[config.mk]
export PLATFORM = asap7
export DESIGN_NAME = task_sequencer_flat
export DESIGN_NICKNAME = d
export VERILOG_FILES = /design/src/rtl/task_sequencer_if.sv /design/src/rtl/task_sequencer.sv /design/src/flat_wrapper.sv
export SDC_FILE = /design/constraint.sdc
export NUM_CORES = 1
export LEC_CHECK = 0
export BUFFER_PORTS_ARGS = -buffer_cell BUFx2_ASAP7_75t_R
export CAP_MARGIN = 20
export CORE_MARGIN = 2
export CORE_UTILIZATION = 35
export CORNER = TC
export DETAILED_ROUTE_END_ITERATION = 6
export GPL_ROUTABILITY_DRIVEN = 0
export HOLD_SLACK_MARGIN = 3.0
export PLACE_DENSITY = 0.65
export SLEW_MARGIN = 40
export SYNTH_ARGS = -nofsm -noshare
export SYNTH_HDL_FRONTEND = slang
export SYNTH_SLANG_ARGS = --single-unit
[constraint.sdc]
# times in ps, capacitances in fF
create_clock -name clk -period 270 [get_ports clk]
set_input_delay 40.5 -clock clk [delete_from_list [all_inputs] [get_ports clk]]
set_output_delay 40.5 -clock clk [all_outputs]
set_load 2 [all_outputs]
[src/rtl/task_sequencer_if.sv]
// Handshake bundle between a task sequencer and its task channels.
// The sequencer takes the slave modport; the driver of enable/mask/done takes master.
interface task_sequencer_if #(
    parameter int NUM_TASKS = 4
) ();
    logic                         enable;
    logic [NUM_TASKS-1:0]         task_mask;
    logic [NUM_TASKS-1:0]         done;
    logic [NUM_TASKS-1:0]         grant;
    logic [$clog2(NUM_TASKS)-1:0] active_idx;
    logic                         busy;
    logic                         round_done;
    logic                         timeout;
    logic                         led;

    modport slave (
        input  enable, task_mask, done,
        output grant, active_idx, busy, round_done, timeout, led
    );

    modport master (
        output enable, task_mask, done,
        input  grant, active_idx, busy, round_done, timeout, led
    );
endinterface

[src/rtl/task_sequencer.sv]
// Round-robin task sequencer: one-hot grant, one-cycle gap between grants.
// Optional watchdog abort enabled by defining TASK_SEQ_TIMEOUT_EN.
module task_sequencer #(
    parameter int NUM_TASKS      = 4,
    parameter int TIMEOUT_CYCLES = 1024
) (
    input logic              clk,
    input logic              rst_n,
    task_sequencer_if.slave  bus
);
    localparam int IDX_W = $clog2(NUM_TASKS);

    if (NUM_TASKS < 2 || NUM_TASKS > 16 || TIMEOUT_CYCLES < 2 || TIMEOUT_CYCLES > 65535) begin : g_bad_param
        $error("task_sequencer: parameter out of range");
    end

    typedef enum logic [1:0] {IDLE, GRANT, GAP} state_t;

    state_t               state_q, state_d;
    logic [NUM_TASKS-1:0] grant_q, grant_d;
    logic [IDX_W-1:0]     idx_q, idx_d;
    logic [IDX_W-1:0]     last_q, last_d;
    logic                 rd_q, rd_d;
    logic                 first_q, first_d;
    logic [IDX_W-1:0]     sel_idx;
    logic [IDX_W-1:0]     cand;
    logic                 start;
`ifdef TASK_SEQ_TIMEOUT_EN
    localparam logic [15:0] LIMIT = 16'(TIMEOUT_CYCLES - 1);
    logic [15:0]          cnt_q, cnt_d;
    logic                 to_q, to_d;
`endif

    // Upward search from last+1 with wrap; iterating from the far end lets the nearest hit win.
    always_comb begin
        sel_idx = '0;
        cand    = '0;
        for (int k = NUM_TASKS - 1; k >= 0; k--) begin
            cand = IDX_W'((int'(last_q) + 1 + k) % NUM_TASKS);
            if (bus.task_mask[cand]) sel_idx = cand;
        end
    end

    assign start = bus.enable && (|bus.task_mask);

    always_comb begin
        state_d = state_q;
        grant_d = grant_q;
        idx_d   = idx_q;
        last_d  = last_q;
        rd_d    = 1'b0;
        first_d = first_q;
`ifdef TASK_SEQ_TIMEOUT_EN
        cnt_d   = cnt_q;
        to_d    = 1'b0;
`endif
        case (state_q)
            IDLE, GAP: begin
                grant_d = '0;
                if (start) begin
                    state_d          = GRANT;
                    idx_d            = sel_idx;
                    grant_d[sel_idx] = 1'b1;
                    rd_d             = !first_q && (sel_idx <= last_q);
                    first_d          = 1'b0;
`ifdef TASK_SEQ_TIMEOUT_EN
                    cnt_d            = '0;
`endif
                end else begin
                    state_d = IDLE;
                end
            end
            GRANT: begin
                // Only the granted channel's done is looked at; done wins over expiry.
                if (bus.done[idx_q]) begin
                    state_d = GAP;
                    grant_d = '0;
                    last_d  = idx_q;
                end
`ifdef TASK_SEQ_TIMEOUT_EN
                else if (cnt_q == LIMIT) begin
                    state_d = GAP;
                    grant_d = '0;
                    last_d  = idx_q;
                    to_d    = 1'b1;
                end else begin
                    cnt_d = cnt_q + 16'd1;
                end
`endif
            end
            default: begin
                state_d = IDLE;
                grant_d = '0;
            end
        endcase
    end

    always_ff @(posedge clk or negedge rst_n) begin
        if (!rst_n) begin
            state_q <= IDLE;
            grant_q <= '0;
            idx_q   <= '0;
            last_q  <= IDX_W'(NUM_TASKS - 1);
            rd_q    <= 1'b0;
            first_q <= 1'b1;
`ifdef TASK_SEQ_TIMEOUT_EN
            cnt_q   <= '0;
            to_q    <= 1'b0;
`endif
        end else begin
            state_q <= state_d;
            grant_q <= grant_d;
            idx_q   <= idx_d;
            last_q  <= last_d;
            rd_q    <= rd_d;
            first_q <= first_d;
`ifdef TASK_SEQ_TIMEOUT_EN
            cnt_q   <= cnt_d;
            to_q    <= to_d;
`endif
        end
    end

    assign bus.grant      = grant_q;
    assign bus.active_idx = idx_q;
    assign bus.busy       = |grant_q;
    assign bus.led        = |grant_q;
    assign bus.round_done = rd_q;
`ifdef TASK_SEQ_TIMEOUT_EN
    assign bus.timeout    = to_q;
`else
    assign bus.timeout    = 1'b0;
`endif
endmodule

[src/flat_wrapper.sv]
// flat-port wrapper written by rule: the top's interface ports become plain ports
module task_sequencer_flat 
#(
    parameter int NUM_TASKS      = 4,
    parameter int TIMEOUT_CYCLES = 1024
)
  (clk, rst_n, bus_enable, bus_task_mask, bus_done, bus_grant, bus_active_idx, bus_busy, bus_round_done, bus_timeout, bus_led);
  task_sequencer_if #(.NUM_TASKS(NUM_TASKS)) bus_i ();
  input logic clk;
  input logic rst_n;
  input wire logic [$bits(bus_i.enable)-1:0] bus_enable;
  input wire logic [$bits(bus_i.task_mask)-1:0] bus_task_mask;
  input wire logic [$bits(bus_i.done)-1:0] bus_done;
  output wire logic [$bits(bus_i.grant)-1:0] bus_grant;
  output wire logic [$bits(bus_i.active_idx)-1:0] bus_active_idx;
  output wire logic [$bits(bus_i.busy)-1:0] bus_busy;
  output wire logic [$bits(bus_i.round_done)-1:0] bus_round_done;
  output wire logic [$bits(bus_i.timeout)-1:0] bus_timeout;
  output wire logic [$bits(bus_i.led)-1:0] bus_led;
  assign bus_i.enable = bus_enable;
  assign bus_i.task_mask = bus_task_mask;
  assign bus_i.done = bus_done;
  assign bus_grant = bus_i.grant;
  assign bus_active_idx = bus_i.active_idx;
  assign bus_busy = bus_i.busy;
  assign bus_round_done = bus_i.round_done;
  assign bus_timeout = bus_i.timeout;
  assign bus_led = bus_i.led;
  task_sequencer #(.NUM_TASKS(NUM_TASKS), .TIMEOUT_CYCLES(TIMEOUT_CYCLES)) u_core (.clk(clk), .rst_n(rst_n), .bus(bus_i));
endmodule
==> metrics, run 1 <==
first-pass GRT wire length=290 µm; Routed WL=183 µm; synthesized area per cell=0.134 µm²; IO Pins=21; FF-to-FF End=u_core.last_q[1]$_DFFE_PN1P_; path type of the worst min-delay path=input port to asynchronous set/reset pin; Reg2Reg Setup Slack=32 ps; relative slew slack=0.817; PD cells=20500 mW/mm²; Leak=7.50 nW; DRC=0; Final Cycle Share=0.881; TritonCTS clock tree=built; DIE HEIGHT=9.15 µm; post-synth top area share=0.491; crit start category=flop; worst r2r path cells=5; wire per inst=1.33 µm; maximum vdd drop=6.95 mV; post-layout util=0.507; post-DP HPWL=158 µm; largest net degree at the start of global routing=13; final setup fails=0; Synth Cell Area=9.27 µm²; total track usage=0.0264; fraction of layout cells with a size suffix above 1=0.373; Initial Util=0.376; vias per cell=4.91; largest area contributor in the netlist=DFFASRHQNx1; die area=83.7 µm²; max-cap check violation count=0; Slew Viols, Final=0; synthesized instance count=69; first drt pass iteration count=2; Reg clk slew, reported paths=23 ps; Die X=9.15 µm; clock skew=2.83 ps; synth unique cells=21; min cycle time layout=238 ps; row cnt=18; Arr. time, crit path=262 ps; CTS root buf=BUFx2; clock tree buffer depth=2; outcome=completed; CP Class=flop to flop; final hold violations=0; RSZ-0062 raised after global routing=false; vias in the first global route=627; H-tree depth=1; Crit Path Max Fanout=5; Yosys reg bits=12; fillers=147; CP startpoint=u_core.bus.active_idx[1]$_DFFE_PN0P_; most common cell in the netlist=INVx1; FFs w/ async S/R, synth=1.00; f_max=4.21 GHz; Synth top cells by count=INVx1 (19), DFFASRHQNx1 (12), NAND2x1 (5), OA211x2 (5), OA21x2 (4); grt ovf=0; Synth warnings=1; Setup Total Neg Slack=0 ps; clock sink count=12; Core Region=24.7 µm²; CP required=294 ps; post-route ant nets=0; Synth area leaders=DFFASRHQNx1 (49%), INVx1 (9.0%), OA211x2 (6.3%); TritonCTS Buffers=3; Least-Margin Pin Slew=58.6 ps; DRT iter0 DRCs=8; critical path capture point type=flop; worst skew pair latency=41 ps; CTS resizes=0; Seq/Total Area, Yosys=0.491; vias post-DR=678; Final #Nets=114; worst r2r src=u_core.bus.active_idx[1]$_DFFE_PN0P_; PortBufs=19; Ant. Diodes=0; Most used DFF post-synth=DFFASRHQNx1; Synth-to-Final Area Change=34.9%
## flip-flops by register name, summed over array words and instances (netlist names)
name,flops
u_core.first_q,1
u_core.bus.active_idx,2
u_core.state_q,2
u_core.bus.round_done,1
u_core.last_q,2
u_core.bus.grant,4
## critical path, cell delays in order (launching register included)
cell	delay, ps
DFFASRHQNx1	77
NAND2x1	12
OA211x2	38
OR4x2	55
NAND2x1	15
OA21x2	24
## where the power goes
group | internal [mW] | switching (mW) | total (mW)
Combinational | 0.0625 | 0.0627 | 0.125
Clock | 0.0237 | 0.0174 | 0.0411
Sequential | 0.0717 | 0.0190 | 0.0908
## metal layers
layer | wire length, µm | up-vias | global-route usage
M1 | - | 281 | -
M2 | 81 | 359 | 0.0599
M3 | 78 | 28 | 0.0437
M4 | 16 | 10 | 0.0170
M5 | 7 | 0 | 0.00956
M6 | 0 | 0 | 0
M7 | 0 | - | 0
## layout make-up
cell class	instances	area, µm²	share of cell area
Sequential cell	12	4.55	0.364
Inverter	20	0.919	0.0734
Tap cell	36	1.05	0.0839
Tie cell	13	0.569	0.0455
Timing Repair Buffer	20	1.46	0.117
Clock buffer	4	0.394	0.0315
Multi-Input combinational cell	33	3.57	0.286
## cell usage in the layout, fill, tap and decap left out
| cell type | netlist | final |
|---|---|---|
| OR4x2 | 1 | 1 |
| OA211x2 | 5 | 5 |
| AND4x1 | 1 | 1 |
| TIEHIx1 | 1 | 12 |
| AO221x1 | 2 | 2 |
| AOI21x1 | 2 | 2 |
| DFFASRHQNx1 | 12 | 12 |
| AO32x1 | 3 | 3 |
| NOR2x1 | 2 | 2 |
| BUFx8 | 0 | 1 |
| OR2x2 | 1 | 1 |
| AND3x2 | 1 | 1 |
| NAND2x1 | 5 | 5 |
| AO21x1 | 2 | 2 |
| AO22x1 | 2 | 2 |
| INVx4 | 1 | 1 |
| INVx1 | 19 | 19 |
| OA22x2 | 1 | 1 |
| BUFx2 | 2 | 23 |
| OA21x2 | 4 | 4 |
| OR4x1 | 1 | 1 |
| TIELOx1 | 1 | 1 |
## stage by stage
step	total power [mW]	cell area (µm²)	setup slack [ps]	hold slack [ps]	cells
3_5_place_dp	0.219	12.0	38.1	46.8	133
6_report	0.257	12.5	32.2	13.1	138
3_3_place_gp	0.218	12.0	41.8	46.8	133
5_1_grt	0.268	12.5	25.9	13.0	138
4_1_cts	0.260	12.5	33.1	13.4	138
2_1_floorplan	0.187	9.75	44.6	13.8	80
## worst max path at each step
stage                                   end  slack (ps)  depth (start not counted)
3_5_place_dp   u_core.last_q[1]$_DFFE_PN1P_          38                          5
2_1_floorplan  u_core.last_q[0]$_DFFE_PN1P_          45                          5
3_3_place_gp   u_core.last_q[1]$_DFFE_PN1P_          42                          5
6_report       u_core.last_q[1]$_DFFE_PN1P_          32                          5
4_1_cts        u_core.last_q[1]$_DFFE_PN1P_          33                          5
5_1_grt        u_core.last_q[1]$_DFFE_PN1P_          26                          5
## what timing repair did
item | in CTS | in global routing
hold endpoints to repair | 9 | 0
hold buffers | 1 | 0
setup buffers | 0 | 0
## cell families (layout without fill, tap and decap cells)
kind of cell,after synthesis,after routing,synth area share
buffers and inverters,22,44,0.115
flip-flops,12,12,0.491
AND/OR/NAND/NOR,12,12,0.121
AO/OA/AOI/OAI,21,21,0.264
other,2,13,0.00943
Power figures use the tool's default switching activity.
==> run 2, diff against run 1 <==
==> constraint.sdc (replaced) <==
# times in ps, capacitances in fF
create_clock -name clk -period 270 [get_ports clk]
set_input_delay 13.5 -clock clk [delete_from_list [all_inputs] [get_ports clk]]
set_output_delay 13.5 -clock clk [all_outputs]
set_load 2 [all_outputs]
==> metrics, run 2 (synthesized netlist as in run 1, its figures left out) <==
outcome=completed; Largest register FFs=4 (unchanged); most common cell after layout, fill and taps aside=BUFx2; wire per inst=1.32 µm (-0.35%); Ant. Diodes=0 (unchanged); DRT iter0 DRCs=8 (unchanged); post-CTS setup buffer count=0 (unchanged); clock tree buffer depth=2 (unchanged); Reg2Reg Setup Slack=32 ps (about the same); f_max=4.21 GHz (about the same); total track usage=0.0267 (+0.000326); Crit Path Max Fanout=5 (unchanged); Initial Util=0.376 (unchanged); cell count of the worst hold path=3; H-tree depth=1 (unchanged); DIE HEIGHT=9.15 µm (unchanged); PD cells=20300 mW/mm² (-0.98%); vias per cell=4.94 (+0.61%); worst skew pair latency=41 ps (about the same); Die X=9.15 µm (unchanged); TritonCTS Buffers=3 (unchanged); CP Class=flop to flop; DRC=0 (unchanged); first-pass GRT wire length=295 µm (+1.7%); placed cell count=133 (unchanged); max-cap check violation count=0 (unchanged); vias in the first global route=640 (+2.1%); final setup fails=0 (unchanged); Final Cycle Share=0.881 (about the same); Slew Viols, Final=0 (unchanged); hold path start=bus_task_mask[3]; Arr. time, crit path=262 ps (about the same); die area=83.7 µm² (unchanged); Leak=7.64 nW (+1.8%); Setup Total Neg Slack=0 ps (unchanged); CTS resizes=0 (unchanged); Least-Margin Pin Slew=58.7 ps (+0.0530 ps); IO Pins=21 (unchanged); final hold violations=0 (unchanged); maximum vdd drop=6.95 mV (about the same); largest net degree at the start of global routing=13 (unchanged); Routed WL=185 µm (+1.1%); relative slew slack=0.817 (about the same); CP required=294 ps (about the same); Synth-to-Final Area Change=36.5%; post-DP HPWL=158 µm (unchanged); TritonCTS clock tree=built; Reg clk slew, reported paths=23 ps (about the same); commonest non-fill, non-tap cells in the layout=BUFx2 (25), INVx1 (19), DFFASRHQNx1 (12), TIEHIx1 (12); PortBufs=19 (unchanged); Final #Nets=116 (+1.8%); CTS root buf=BUFx2; clock skew=2.84 ps (+0.00322 ps); path type of the worst min-delay path=input port to flop; post-route ant nets=0 (unchanged); Post-Layout Cell Count=140 (+1.4%); RSZ-0062 raised after global routing=false; min cycle time layout=238 ps (+0.00340 ps); crit start category=flop; fillers=149 (+1.4%); worst r2r src=u_core.bus.active_idx[1]$_DFFE_PN0P_; vias post-DR=692 (+2.1%); fraction of layout cells with a size suffix above 1=0.385 (+0.0121); CP startpoint=u_core.bus.active_idx[1]$_DFFE_PN0P_; Setup crit end=u_core.last_q[1]$_DFFE_PN1P_; grt ovf=0 (unchanged); FF-to-FF End=u_core.last_q[1]$_DFFE_PN1P_; row cnt=18 (unchanged); worst r2r path cells=5 (unchanged); clock sink count=12 (unchanged); first drt pass iteration count=2 (unchanged); Core Region=24.7 µm² (unchanged); critical path capture point type=flop
==> run 2: cell types whose count changed in the layout (fill, tap and decap cells not counted), sizes merged <==
cell,before,now
BUF,24,26
==> run 2: metal layers <==
layer / wire (µm) / global-route usage / up-vias / share of wire
M7: 0 / 0 / - / 0
M6: 0 / 0 / 0 / 0
M5: 7 / 0.00956 / 0 / 0.038
M4: 17 / 0.0170 / 10 / 0.092
M3: 79 / 0.0455 / 31 / 0.43
M2: 81 / 0.0595 / 366 / 0.44
M1: - / - / 285 / -
==> run 2: critical path: stages (launching register included) <==
cell,delay (ps)
DFFASRHQNx1,77
NAND2x1,12
OA211x2,38
OR4x2,55
NAND2x1,15
OA21x2,24
==> run 2: how the worst min path moves through the flow <==
stage / endpoint / slack, ps
global placement: u_core.bus.round_done$_DFF_PN0_ / 20
detailed placement: u_core.bus.round_done$_DFF_PN0_ / 20
finish: u_core.bus.round_done$_DFF_PN0_ / 17
CTS: u_core.bus.round_done$_DFF_PN0_ / 17
global route: u_core.bus.round_done$_DFF_PN0_ / 17
floorplan: u_core.first_q$_DFFE_PN1P_ / -13
==> run 2: cell type report <==
| type | count | area (µm²) | share of cell area |
|---|---|---|---|
| flip-flops and latches | 12 | 4.55 | 0.359 |
| multi-input cells | 33 | 3.57 | 0.282 |
| repair buffers | 22 | 1.60 | 0.127 |
| well taps | 36 | 1.05 | 0.0829 |
| inverters | 20 | 0.919 | 0.0726 |
| tie cells | 13 | 0.569 | 0.0449 |
| clock buffers | 4 | 0.394 | 0.0311 |
==> run 2: metrics by stage <==
| stage | power [mW] | setup slack, ps | area [µm²] | hold slack, ps | util |
|---|---|---|---|---|---|
| after CTS | 0.260 | 33.1 | 12.7 | 16.6 | 0.513 |
| after floorplan | 0.187 | 44.6 | 9.75 | -13.2 | - |
| final | 0.257 | 32.2 | 12.7 | 17.2 | 0.513 |
| after global placement | 0.218 | 41.8 | 12.0 | 19.8 | 0.488 |
| after detailed placement | 0.219 | 38.1 | 12.0 | 19.8 | 0.488 |
| after global routing | 0.269 | 25.9 | 12.7 | 17.0 | 0.513 |
==> run 2: repair_timing <==
| action | in CTS | in global routing |
|---|---|---|
| hold buffers | 3 | 0 |
| endpoints found under the setup margin | 0 | 0 |
| endpoints found under the hold margin | 12 | 0 |
==> run 2: power breakdown <==
group	switching [mW]	internal (mW)	total (mW)	leakage, nW
clock	0.0174	0.0237	0.0411	0.443
sequential	0.0190	0.0717	0.0908	1.96
combinational	0.0628	0.0628	0.126	5.24
==> run 3, diff against run 2 <==
--- a/config.mk
+++ b/config.mk
@@ -8,12 +8,12 @@
 export BUFFER_PORTS_ARGS = -buffer_cell BUFx2_ASAP7_75t_R
 export CAP_MARGIN = 20
 export CORE_MARGIN = 2
-export CORE_UTILIZATION = 35
+export CORE_UTILIZATION = 25
 export CORNER = TC
 export DETAILED_ROUTE_END_ITERATION = 6
 export GPL_ROUTABILITY_DRIVEN = 0
 export HOLD_SLACK_MARGIN = 3.0
-export PLACE_DENSITY = 0.65
+export PLACE_DENSITY = 0.49
 export SLEW_MARGIN = 40
 export SYNTH_ARGS = -nofsm -noshare
 export SYNTH_HDL_FRONTEND = slang
==> metrics, run 3 (synthesized netlist as in run 1, its figures left out) <==
outcome=completed; vias post-DR=720 (+4.0%); Comb power frac=0.489 (about the same); maximum vdd drop=3.89 mV (-44%); Synth-to-Final Area Change=38.4%; Leak=7.64 nW (unchanged); Pint=0.158 mW (about the same); IO Pins=21 (unchanged); wire per inst=1.37 µm (+3.7%); fillers=183 (+23%); most common cell after layout, fill and taps aside=BUFx2; grt ovf=0 (unchanged); f_max=4.26 GHz (+1.3%); total power=0.258 mW (+0.19%); post-layout util=0.378 (-0.135); CP required=295 ps (about the same); DRT iter0 DRCs=37 (+29); max-cap check violation count=0 (unchanged); Crit Path Max Fanout=5 (unchanged); Final #Nets=116 (unchanged); crit start category=flop; post-CTS setup buffer count=0 (unchanged); placed cell count=139 (+4.5%); Setup Total Neg Slack=0 ps (unchanged); Die X=10.1 µm (+10%); first-pass GRT wire length=331 µm (+12%); Arr. time, crit path=260 ps (-2 ps); DR WL M4=21 µm (+24%); Reg clk slew, reported paths=24 ps (about the same); Post-Layout Cell Count=146 (+4.3%); Initial Util=0.273 (-0.103); PortBufs=19 (unchanged); Ant. Diodes=0 (unchanged); post-route ant nets=0 (unchanged); H-tree depth=1 (unchanged); Least-Margin Pin Slew=58.2 ps (-0.408 ps); min cycle time layout=235 ps (-2.95 ps); M2 wire length=72 µm (-11%); worst skew pair latency=41 ps (about the same); TritonCTS Buffers=3 (unchanged); final hold violations=0 (unchanged); CP Class=flop to flop; critical path capture point type=flop; vias per cell=4.93 (-0.23%); commonest non-fill, non-tap cells in the layout=BUFx2 (25), INVx1 (19), DFFASRHQNx1 (12), TIEHIx1 (12); clock tree buffer depth=2 (unchanged); M3 WL=95 µm (+20%); vias in the first global route=672 (+5.0%); Core Region=34.0 µm² (+38%); PD cells=20100 mW/mm² (-1.2%); Slew Viols, Final=0 (unchanged); cell area after placement=12.2 µm² (+1.5%); CTS root buf=BUFx2; DRC=0 (unchanged); final setup fails=0 (unchanged); die area=102 µm² (+22%); CTS resizes=0 (unchanged); DR top layer=M5; largest net degree at the start of global routing=13 (unchanged); RSZ-0062 raised after global routing=false; post-route cell area=12.8 µm² (+1.4%); Clock Power Share=0.159 (about the same); relative slew slack=0.818 (+0.00127); path type of the worst min-delay path=input port to asynchronous set/reset pin; Seq pwr share=0.351 (-0.002); fraction of layout cells with a size suffix above 1=0.385 (unchanged); first drt pass iteration count=2 (unchanged); Final Cycle Share=0.870 (-0.0109); total track usage=0.0262 (-0.000507); Switch Pwr=0.0997 mW (+0.52%); clock sink count=12 (unchanged); TritonCTS clock tree=built; sw frac=0.386 (+0.00124); Reg2Reg Setup Slack=35 ps (+3 ps); clock skew=3.17 ps (+0.327 ps); Routed WL=200 µm (+8.1%); row cnt=21 (+3); DIE HEIGHT=10.1 µm (+10%); Largest register FFs=4 (unchanged); post-DP HPWL=170 µm (+7.3%)
## run 3: cell counts in the layout (fill, tap and decap cells not counted)
No cell type changed its count.
## run 3: power by group through the flow
stage	registers (mW)	clock network, mW	logic [mW]
2_1_floorplan	0.0895	0	0.0977
3_3_place_gp	0.0922	0	0.127
5_1_grt	0.0921	0.0448	0.136
3_5_place_dp	0.0923	0	0.127
4_1_cts	0.0907	0.0418	0.128
6_report	0.0906	0.0411	0.126
## run 3: repair_timing
action / in CTS / in global routing
hold buffers: 3 / 0
endpoints found under the setup margin: 0 / 0
endpoints found under the hold margin: 12 / 0
## run 3: per-layer routing
layer,GRT usage,up-vias
M1,-,285
M2,0.0534,383
M3,0.0462,39
M4,0.0173,13
M5,0.0132,0
M6,0,0
M7,0,-
## run 3: through the flow
stage / hold slack (ps) / worst slack [ps]
after floorplan: -13.2 / 44.6
after global placement: 20.2 / 41.5
after detailed placement: 20.7 / 39.2
after CTS: 16.2 / 35.3
after global routing: 14.0 / 30.6
final: 16.6 / 35.2
## run 3: path summary, 6_finish.rpt
path | start | to | cells after the start
max in group asynchronous | rst_n | u_core.first_q$_DFFE_PN1P_ | 4
max reg2reg | u_core.bus.active_idx[1]$_DFFE_PN0P_ | u_core.last_q[1]$_DFFE_PN1P_ | 5
max | u_core.bus.active_idx[1]$_DFFE_PN0P_ | u_core.last_q[1]$_DFFE_PN1P_ | 5
min in group clk | bus_task_mask[3] | u_core.bus.round_done$_DFF_PN0_ | 3
min reg2reg | u_core.first_q$_DFFE_PN1P_ | u_core.first_q$_DFFE_PN1P_ | 1
min | rst_n | u_core.state_q[1]$_DFFE_PN0P_ | 4
## run 3: worst max-delay path, cell delays in order (launching register included)
cell and delay, ps:
DFFASRHQNx1 75, NAND2x1 12, OA211x2 37, OR4x2 55
NAND2x1 15, OA21x2 24
## run 3: area by class of cell
type	count	area, µm²	area share
Multi-Input combinational cell	33	3.57	0.278
Sequential cell	12	4.55	0.355
Tie cell	13	0.569	0.0443
Inverter	20	0.919	0.0716
Clock buffer	4	0.394	0.0307
Tap cell	42	1.22	0.0955
Timing Repair Buffer	22	1.60	0.125
